**src/rtl/uart_rx.sv**
```systemverilog
// ---------------------------------------------------------------------------
// uart_rx -- 8N1 UART receiver, LSB first.
//
// Synchronises the asynchronous RX line, arms on a falling edge, confirms the
// start bit at its centre, samples each data bit at mid-bit, checks the stop
// bit and then presents the byte together with a one-clock valid strobe.
//
// Ports:
//   clk          in   system clock, rising edge
//   res          in   asynchronous active-low reset
//   RX           in   serial line, idle high, asynchronous to clk
//   data_out     out  [7:0] last correctly framed byte (held until next one)
//   en_data_out  out  one-clock pulse: data_out has just been updated
//   frame_err    out  one-clock pulse: stop bit sampled as 0
//   rdy          out  1 while a frame is in progress, 0 when idle
// ---------------------------------------------------------------------------
module uart_rx #(
  parameter int CLKS_PER_BIT = 5000,
  parameter int HALF_BIT     = CLKS_PER_BIT / 2
) (
  input  logic       clk,
  input  logic       res,
  input  logic       RX,
  output logic [7:0] data_out,
  output logic       en_data_out,
  output logic       frame_err,
  output logic       rdy
);

  localparam int CNT_W = $clog2(CLKS_PER_BIT);
  localparam logic [CNT_W-1:0] CNT_HALF = CNT_W'(HALF_BIT - 1);
  localparam logic [CNT_W-1:0] CNT_LAST = CNT_W'(CLKS_PER_BIT - 1);

  typedef enum logic [1:0] {
    IDLE  = 2'd0,
    START = 2'd1,
    DATA  = 2'd2,
    STOP  = 2'd3
  } state_t;

  // Two-flop synchroniser plus one delayed copy for edge detection; the
  // line idles high, so these reset to 1 to avoid a false start edge.
  logic             sync1_q;
  logic             rx_s_q;
  logic             rx_prev_q;

  state_t           state_q,   state_d;
  logic [CNT_W-1:0] cnt_q,     cnt_d;
  logic [2:0]       bit_idx_q, bit_idx_d;
  logic [7:0]       shreg_q,   shreg_d;
  logic [7:0]       data_q,    data_d;
  logic             en_q,      en_d;
  logic             err_q,     err_d;
  logic             rdy_q,     rdy_d;

  always_ff @(posedge clk or negedge res) begin
    if (!res) begin
      sync1_q   <= 1'b1;
      rx_s_q    <= 1'b1;
      rx_prev_q <= 1'b1;
    end else begin
      sync1_q   <= RX;
      rx_s_q    <= sync1_q;
      rx_prev_q <= rx_s_q;
    end
  end

  always_ff @(posedge clk or negedge res) begin
    if (!res) begin
      state_q   <= IDLE;
      cnt_q     <= '0;
      bit_idx_q <= '0;
      shreg_q   <= '0;
      data_q    <= '0;
      en_q      <= 1'b0;
      err_q     <= 1'b0;
      rdy_q     <= 1'b0;
    end else begin
      state_q   <= state_d;
      cnt_q     <= cnt_d;
      bit_idx_q <= bit_idx_d;
      shreg_q   <= shreg_d;
      data_q    <= data_d;
      en_q      <= en_d;
      err_q     <= err_d;
      rdy_q     <= rdy_d;
    end
  end

  always_comb begin
    state_d   = state_q;
    cnt_d     = cnt_q;
    bit_idx_d = bit_idx_q;
    shreg_d   = shreg_q;
    data_d    = data_q;
    en_d      = 1'b0;
    err_d     = 1'b0;
    rdy_d     = rdy_q;

    case (state_q)
      IDLE: begin
        rdy_d = 1'b0;
        // Edge, not level: a line held low (break) must not re-arm.
        if (rx_prev_q && !rx_s_q) begin
          state_d = START;
          cnt_d   = '0;
          rdy_d   = 1'b1;
        end
      end

      START: begin
        if (cnt_q == CNT_HALF) begin
          cnt_d = '0;
          if (!rx_s_q) begin
            state_d   = DATA;
            bit_idx_d = '0;
          end else begin
            // Low pulse shorter than half a bit: treat as a glitch.
            state_d = IDLE;
            rdy_d   = 1'b0;
          end
        end else begin
          cnt_d = cnt_q + CNT_W'(1);
        end
      end

      DATA: begin
        if (cnt_q == CNT_LAST) begin
          cnt_d     = '0;
          shreg_d   = {rx_s_q, shreg_q[7:1]};
          bit_idx_d = bit_idx_q + 3'd1;
          if (bit_idx_q == 3'd7) begin
            state_d = STOP;
          end
        end else begin
          cnt_d = cnt_q + CNT_W'(1);
        end
      end

      STOP: begin
        if (cnt_q == CNT_LAST) begin
          // Leaving at mid-stop gives half a bit of margin to catch the
          // next start edge when frames arrive back to back.
          cnt_d   = '0;
          state_d = IDLE;
          rdy_d   = 1'b0;
          if (rx_s_q) begin
            data_d = shreg_q;
            en_d   = 1'b1;
          end else begin
            err_d  = 1'b1;
          end
        end else begin
          cnt_d = cnt_q + CNT_W'(1);
        end
      end

      default: begin
        state_d = IDLE;
        cnt_d   = '0;
        rdy_d   = 1'b0;
      end
    endcase
  end

  assign data_out    = data_q;
  assign en_data_out = en_q;
  assign frame_err   = err_q;
  assign rdy         = rdy_q;

endmodule

```
**config.mk**
```make
export PLATFORM = ihp-sg13g2
export DESIGN_NAME = uart_rx
export DESIGN_NICKNAME = d
export VERILOG_FILES = /design/src/rtl/uart_rx.sv
export SDC_FILE = /design/constraint.sdc
export NUM_CORES = 1
export LEC_CHECK = 0
export BUFFER_PORTS_ARGS = -buffer_cell sg13g2_buf_2
export CAP_MARGIN = 20
export CORE_MARGIN = 35
export CORE_UTILIZATION = 33
export CTS_CLUSTER_DIAMETER = 30
export DETAILED_ROUTE_END_ITERATION = 8
export SLEW_MARGIN = 0
export SYNTH_ARGS = -nofsm -noshare
export SYNTH_HDL_FRONTEND = slang
export SYNTH_SLANG_ARGS = --single-unit
export TNS_END_PERCENT = 20
```
**constraint.sdc**
```tcl
create_clock -name clk -period 1.4 [get_ports clk]
set_clock_uncertainty 0.15 [all_clocks]
set_input_delay 0.28 -clock clk [delete_from_list [all_inputs] [get_ports clk]]
set_output_delay 0.28 -clock clk [all_outputs]
set_load 0.01 [all_outputs]
```
==> results.tsv, run 1 <==
metric	value	unit
status	completed	
Distinct cells, synth	29	
slew margin rel.	88.7	%
RSZ-0062 raised after global routing	true	
vias	1463	
Tapcells	0	
post-synthesis sequential area ratio	56.0	%
Mapped Nets	190	
die height	173	um
effective utilization at floorplan	34.7	%
Synth top area share	56.0	%
overall power	0.00247	W
PortBufs	13	
Pins Over Slew Limit	0	
I/O pin total	14	
top-count cell post-synth	dfrbpq_1	
CTS tree	done	
Final Hold Fails	0	
TritonCTS Buffers	9	
fmax	737	MHz
IR drop worst, VDD	0.00391	V
vias in the first global route	1467	
CP Capture Type	register	
row cnt	26	
maximum fanout along the worst path	5	
r2r setup slk	0.04	ns
Metal2 WL	2990	um
final setup fails	0	
Layout Cells excl Fill	234	
required time of the critical path	1.36	ns
Metal3 wire len	2410	um
CTS root buffer	buf_4	
Post-Route WL	5590	um
Area Growth Syn to Fin	13.0	%
hpwl dp	4260	um
vias per cell	6.25	
Sink Count	40	
Synth Area per Inst	18.7	um^2
gpl congestion	0.468	
Iter 0 DRT Violations	41	
most frequent cells after synthesis	dfrbpq_1, nor2_1, mux2_1, nand2_1, o21ai_1	
Startpoint Class	register	
Die ar.	0.0299	mm^2
grt total ovfl	0	
clk slew on worst S/H paths	0.04	ns
Power Dens Cells	624	mW/mm^2
Yosys reg bits	40	
Die Width	173	um
setup ws final	0.0424	ns
share of layout cells above drive strength 1	12.8	%
Longest Clk Path Bufs	2	
first drt pass iteration count	5	
minimum clock period	1.36	ns
Slowest-stage cell, CP	dfrbpq_1	
Lkg Pwr	405	nW
placed cell count	222	
Setup CP Type	register to register	
largest cells by area after synthesis	dfrbpq_1, mux2_1, nor2_1	
fin crit share	97.0	%
worst path cell trace	or3_1 -> nor4_2 -> buf_2 -> buf_1 -> a21oi_1 -> or2_1 -> a21o_1	
MaxCap Viol Count	0	
pin count of the biggest net entering global routing	9	
crit path DAT	1.32	ns
hold_ws	0.0453	ns
H-tree levels	3	
all-layer global routing usage	2.58	%
max incr delay on CP	0.18	ns
pins over their fanout limit	0	
Cells after Synth	187	
DRC viols	0	
Metal4 Routed Length	180	um
Main synth FF type	dfrbpq_1	
Wirelength per Cell	23.9	um
first-pass GRT wire length	8880	um
initial antenna violation count	0	
Final ANT Viol Nets	0	
slew of the pin with the lowest slew margin	0.283	ns
Hold/Removal Path Class	register to register	
Synth area leader	dfrbpq_1	
core area	0.0101	mm^2
Place WS	0.0378	ns
synth warn	1	
cell area after synthesis	0.00350	mm^2
Ant. Diodes	0	
insertion delay to the later sink of the worst-skew pair	0.22	ns
final net count	239	
layer usage:
layer,global-route usage [%],up-vias,share of wire [%]
Metal3,4.01,40,43
Metal2,6.60,635,53
Metal5,0,-,0.14
Metal1,-,786,-
Metal4,0,2,3.2
where the power goes:
group          internal [W]  switching, W  total [W]
combinational      0.000116      0.000151   0.000267
sequential          0.00168     0.0000440    0.00173
clock              0.000235      0.000237   0.000473
total               0.00203      0.000432    0.00247
cell type report:
class / instances / area [um^2]
flip-flops and latches: 40 / 1960
inverters: 11 / 59.9
clock buffers: 9 / 131
repair buffers: 46 / 381
multi-input cells: 128 / 1420
fillers: 610 / 6140
cells by family (layout without fill, tap and decap cells):
logic type / count (synthesis) / in the layout / share of synthesized area [%]
flip-flops: 40 / 40 / 56.0
AND/OR/NAND/NOR: 76 / 76 / 20.0
buffers and inverters: 19 / 66 / 3.79
XOR/XNOR: 4 / 4 / 1.66
AO/OA/AOI/OAI: 31 / 31 / 9.18
multiplexers: 17 / 17 / 9.39
sequential cells by signal, indices dropped and copies added, names as in the netlist, 2 cells and up:
signal	cells
cnt_q	13
bit_idx_q	3
data_out	8
state_q	2
shreg_q	8
worst max-delay path, delay by kind of cell (launching register included):
kind | cells | cell delay [ns]
and+or+nand+nor | 3 | 0.49
buffers and inverters | 2 | 0.24
AOI/OAI and AO/OA | 2 | 0.19
DFF | 1 | 0.18
worst paths after layout:
kind,to,startpoint,cells after the start
worst min-delay path,rx_s_q,sync1_q,0
worst min register to register,rx_s_q,sync1_q,0
max in group asynchronous,cnt_q[8],res,2
worst max register to register,cnt_q[7],cnt_q[3],7
min in group asynchronous,rx_s_q,res,2
worst max-delay path,cnt_q[7],cnt_q[3],7
placed cells by master (no fill, tap or decap):
master,count
inv_1,11
nor2b_1,3
a221oi_1,2
mux4_1,1
or3_1,2
nor3_1,2
buf_4,10
nor4_2,2
buf_1,27
nand2b_1,4
a22oi_1,2
nor4_1,1
and2_1,5
or2_1,4
a21o_1,7
nand3_1,10
buf_2,17
o21ai_1,13
and4_1,3
and3_1,2
a21oi_1,6
a21oi_2,1
xor2_1,1
nand3b_1,1
xnor2_1,3
dfrbpq_1,40
nor2_1,17
nand2_1,14
dlygate4sd3_1,1
or4_1,1
nand4_1,5
mux2_1,16
per-stage QoR:
stage / area [um^2] / utilization, % / setup TNS (ns)
CTS: 3900 / 38.6 / 0
floorplan: 3500 / - / 0
finish: 3950 / 39.2 / 0
global placement: 3770 / 37.3 / 0
global route: 3950 / 39.2 / -0.0660
detailed placement: 3770 / 37.3 / 0
timing repair:
action                                  in CTS  in global routing
endpoints found under the setup margin       0                 24
setup buffers                                0                  2
resized for setup                            0                  4
hold buffers                                 0                  1
endpoints found under the hold margin        0                  1
No activity file was read; power rests on OpenSTA's default activity.
==> run 2, diff against run 1 <==
CORE_UTILIZATION = 40   (was 33)
PLACE_DENSITY = 0.66   (was default)
==> results.tsv, run 2 (synthesis gave the netlist of run 1 again) <==
metric	value	unit	change
status	completed		
Startpoint Class	register		
Hold/Removal Path Class	register to register		
Largest Register	cnt_q		
CP Capture Type	register		
first-pass GRT wire length	8790	um	-0.97%
Hold Path Origin	sync1_q		
CTS tree	done		
Place WS	0.0276	ns	-0.0102 ns
maximum fanout along the worst path	7		+2
vias per cell	6.20		-0.86%
PortBufs	13		unchanged
die height	164	um	-5.5%
vias	1469		+0.41%
Tapcells	0		unchanged
Power Dens Cells	624	mW/mm^2	about the same
Final ANT Viol Nets	0		unchanged
Iter 0 DRT Violations	68		+66%
Longest Clk Path Bufs	2		unchanged
fin crit share	98.8	%	+1.8 points
RSZ-0062 raised after global routing	true		
pin count of the biggest net entering global routing	9		unchanged
fmax	723	MHz	-1.8%
effective utilization at floorplan	43.2	%	+8.6 points
Die Width	164	um	-5.5%
all-layer global routing usage	2.95	%	+0.37 points
Post-Route WL	5710	um	+2.2%
max FFs per register	13		unchanged
minimum clock period	1.38	ns	+0.0254 ns
reg-to-reg startpoint	cnt_q[3]		
initial antenna violation count	0		unchanged
insertion delay to the later sink of the worst-skew pair	0.22	ns	about the same
final setup fails	0		unchanged
Wirelength per Cell	24.1	um	+0.93%
slew margin rel.	86.3	%	-2.4 points
Reg2Reg Depth	7		unchanged
gpl congestion	0.482		+2.9%
r2r setup slk	0.02	ns	-0.03 ns
fillers	461		-24%
first drt pass iteration count	4		-1
final net count	242		+1.3%
most frequent cells in the layout	dfrbpq_1, buf_1, buf_2, nor2_1, mux2_1		
slew of the pin with the lowest slew margin	0.343	ns	+0.0603 ns
Area Growth Syn to Fin	13.6	%	
Setup CP Type	register to register		
vias in the first global route	1471		+0.27%
pins over their fanout limit	0		unchanged
most common cell after layout, fill and taps aside	dfrbpq_1		
Final Util	49.1	%	+9.9 points
CP startpoint	cnt_q[3]		
row cnt	23		-12%
Pins Over Slew Limit	0		unchanged
IR drop worst, VDD	0.00243	V	-38%
Lkg Pwr	277	nW	-32%
core area	0.00810	mm^2	-20%
CTS root buffer	buf_4		
DRC viols	0		unchanged
setup ws final	0.0169	ns	-0.0254 ns
RR Endpoint	bit_idx_q[2]		
TritonCTS Buffers	9		unchanged
MaxCap Viol Count	0		unchanged
I/O pin total	14		unchanged
Final Hold Fails	0		unchanged
Die ar.	0.0267	mm^2	-11%
H-tree levels	3		unchanged
Sink Count	40		unchanged
share of layout cells above drive strength 1	13.9	%	+1.1 points
clk slew on worst S/H paths	0.04	ns	about the same
Setup crit end	bit_idx_q[2]		
Ant. Diodes	0		unchanged
hpwl dp	4230	um	-0.59%
crit path DAT	1.34	ns	+0.02 ns
required time of the critical path	1.35	ns	about the same
grt total ovfl	0		unchanged
==> run 2: layout make-up <==
class / instances / area, um^2 / area share (%)
flip-flops and latches: 40 / 1960 / 49.3
inverters: 11 / 59.9 / 1.51
clock buffers: 9 / 131 / 3.29
repair buffers: 49 / 414 / 10.4
multi-input cells: 128 / 1410 / 35.5
==> run 2: worst min-delay path by stage <==
| stage | endpoint | depth (start not counted) | slack (ns) |
|---|---|---|---|
| floorplan | rx_s_q | 0 | 0.03 |
| global placement | rx_s_q | 0 | 0.04 |
| detailed placement | rx_s_q | 0 | 0.04 |
| CTS | rx_s_q | 0 | 0.05 |
| global route | rx_s_q | 0 | 0.05 |
| finish | rx_s_q | 0 | 0.05 |
==> run 2: what timing repair did <==
action | 4_1_cts | 5_1_grt
setup endpoints to repair | 1 | 14
cloned | 0 | 0
pin swaps | 0 | 4
gates resized for setup | 1 | 6
setup buffers | 0 | 5
hold buffers | 1 | 0
hold endpoints to repair | 1 | 0
==> run 2: stage by stage <==
step	power, W	TNS (ns)	area, um^2	std cells	hold slack, ns
floorplan	0.00191	0	3500	187	0.0336
global placement	0.00201	0	3770	222	0.0362
detailed placement	0.00202	0	3770	222	0.0399
CTS	0.00250	0	3920	232	0.0509
global route	0.00258	-0.0558	3980	237	0.0531
finish	0.00248	0	3980	237	0.0481
==> run 2: report_power, final <==
part,total [W],switching (W),internal (W)
sequential,0.00173,0.0000452,0.00168
clock,0.000475,0.000240,0.000235
combinational,0.000279,0.000156,0.000122
==> run 2: worst max-delay path: stages (launching register included) <==
cell and delay (ns):
dfrbpq_1 0.18, or3_1 0.16, nor4_2 0.11, buf_2 0.14, nand4_1 0.10, buf_2 0.13, a221oi_1 0.15, and3_1 0.15
==> run 2: per-layer routing <==
metal,vias up,track usage (%),wire (um)
Metal5,-,0,0
Metal1,788,-,-
Metal3,35,5.13,2650
Metal2,646,6.85,2880
Metal4,0,0,184
==> run 3, diff against run 2 <==
CORE_UTILIZATION = 50   (was 40)
PLACE_DENSITY = 0.78   (was 0.66)
==> results.tsv, run 3 (synthesis gave the netlist of run 1 again) <==
metric	value	unit	change
Lkg Pwr	185	nW	-33%
pin count of the biggest net entering global routing	9		unchanged
hold endpoint	rx_s_q		
first-pass GRT wire length	8430	um	-4.1%
Area Growth Syn to Fin	13.5	%	
r2r setup slk	0.05	ns	+0.04 ns
Sink Count	40		unchanged
max incr delay on CP	0.19	ns	about the same
RSZ-0062 raised after global routing	true		
pins over their fanout limit	0		unchanged
setup bufs post-CTS	0		unchanged
hold path depth	0		unchanged
fmax	743	MHz	+2.8%
Longest Clk Path Bufs	2		unchanged
Tapcells	0		unchanged
PortBufs	13		unchanged
Startpoint Class	register		
Pins Over Slew Limit	0		unchanged
I/O pin total	14		unchanged
die height	154	um	-6.0%
Die ar.	0.0236	mm^2	-12%
crit-path leading delay family	simple AND/OR/NAND/NOR gates		
vias in the first global route	1445		-1.8%
setup ws final	0.0545	ns	+0.0375 ns
Slowest-stage cell, CP	dfrbpq_1		
insertion delay to the later sink of the worst-skew pair	0.22	ns	about the same
status	completed		
effective utilization at floorplan	52.8	%	+9.6 points
Die Width	154	um	-6.0%
Hold/Removal Path Class	register to register		
max FFs per register	13		unchanged
final setup fails	0		unchanged
Ant. Diodes	0		unchanged
RR Endpoint	bit_idx_q[2]		
Design Area, Final	0.00397	mm^2	-0.14%
most frequent cells in the layout	dfrbpq_1, buf_1, nor2_1, mux2_1, buf_2		
slew of the pin with the lowest slew margin	0.253	ns	-0.0905 ns
row cnt	21		-8.7%
Setup CP Type	register to register		
Hold Path Origin	sync1_q		
first drt pass iteration count	4		unchanged
core area	0.00663	mm^2	-18%
vias per cell	6.20		about the same
Place WS	0.0404	ns	+0.0128 ns
Power Dens Cells	622	mW/mm^2	-0.34%
CP Capture Type	register		
hpwl dp	4250	um	+0.39%
Iter 0 DRT Violations	96		+41%
maximum fanout along the worst path	6		-1
crit path DAT	1.30	ns	-0.04 ns
CP bufs+invs	1		-1
H-tree levels	3		unchanged
CTS tree	done		
most common cell after layout, fill and taps aside	dfrbpq_1		
fin crit share	96.1	%	-2.7 points
MaxCap Viol Count	0		unchanged
final net count	239		-1.2%
CTS root buffer	buf_4		
share of layout cells above drive strength 1	13.2	%	-0.68 points
TritonCTS Buffers	9		unchanged
hold_ws	0.0466	ns	-0.00147 ns
slew margin rel.	89.9	%	+3.6 points
grt total ovfl	0		unchanged
Final Hold Fails	0		unchanged
Reg2Reg Depth	6		-1
minimum clock period	1.35	ns	-0.0375 ns
worst path cell trace	or3_1 -> nor4_2 -> nand4_1 -> buf_2 -> a221oi_1 -> and3_1		
TNS Setup	0	ns	unchanged
gpl congestion	0.487		+1.1%
DRC viols	0		unchanged
all-layer global routing usage	3.12	%	+0.17 points
reg-to-reg startpoint	cnt_q[3]		
Wirelength per Cell	23.4	um	-2.9%
Area after DPL	0.00380	mm^2	+0.72%
Largest Register	cnt_q		
IR drop worst, VDD	0.00378	V	+56%
initial antenna violation count	0		unchanged
fillers	349		-24%
vias	1451		-1.2%
required time of the critical path	1.36	ns	about the same
Post-Route WL	5480	um	-4.1%
clk slew on worst S/H paths	0.04	ns	about the same
Final ANT Viol Nets	0		unchanged
==> run 3: cell count changes in the layout (fill, tap and decap cells not counted) <==
cell,previous run,this run
nand2_1,13,14
a21oi_2,0,2
nand2_2,1,0
a21oi_1,7,5
buf_8,0,1
buf_2,19,15
==> run 3: metrics by stage <==
stage / total power, W / instances / utilization, %
after CTS: 0.00248 / 233 / 59.3
final: 0.00247 / 234 / 59.9
after floorplan: 0.00191 / 187 / -
after global routing: 0.00256 / 234 / 59.9
after global placement: 0.00200 / 224 / 57.3
after detailed placement: 0.00202 / 224 / 57.3
==> run 3: layout make-up <==
cell class              count  area (um^2)  area share [%]
flip-flops and latches     40         1960            49.4
repair buffers             46          401            10.1
clock buffers               9          131            3.29
inverters                  11         59.9            1.51
multi-input cells         128         1420            35.7
==> run 3: what timing repair did <==
| action | in CTS | in global routing |
|---|---|---|
| hold endpoints to repair | 0 | 1 |
| resized for setup | 0 | 6 |
| hold buffers | 0 | 1 |
| endpoints found under the setup margin | 0 | 20 |
==> run 3: worst max path at each step <==
stage / startpoint / slack, ns / cells after the start / endpoint
floorplan: cnt_q[4] / 0.03 / 6 / data_out[0]
global placement: cnt_q[3] / 0.08 / 6 / bit_idx_q[2]
detailed placement: cnt_q[1] / 0.04 / 6 / cnt_q[11]
CTS: cnt_q[1] / 0.01 / 6 / cnt_q[11]
global route: cnt_q[3] / -0.04 / 6 / bit_idx_q[2]
finish: cnt_q[3] / 0.05 / 6 / bit_idx_q[2]
==> run 3: report_power, final <==
group / switching [W] / total, W / internal, W
sequential: 0.0000421 / 0.00173 / 0.00168
clock: 0.000234 / 0.000469 / 0.000235
combinational: 0.000156 / 0.000276 / 0.000120
total: 0.000432 / 0.00247 / 0.00204
==> run 3: worst reg2reg max path: cells and delay by family (launching register included) <==
kind                   cells  stage delay [ns]
and+or+nand+nor            4             0.61
buffers and inverters      1             0.14
DFF                        1             0.19
AOI/OAI and AO/OA          1             0.14
==> run 3: per-layer routing <==
layer	GRT usage, %	wire length, um	vias to the layer above
Metal4	0	161	0
Metal1	-	-	781
Metal3	5.49	2530	31
Metal2	7.13	2790	639
Metal5	0	0	-
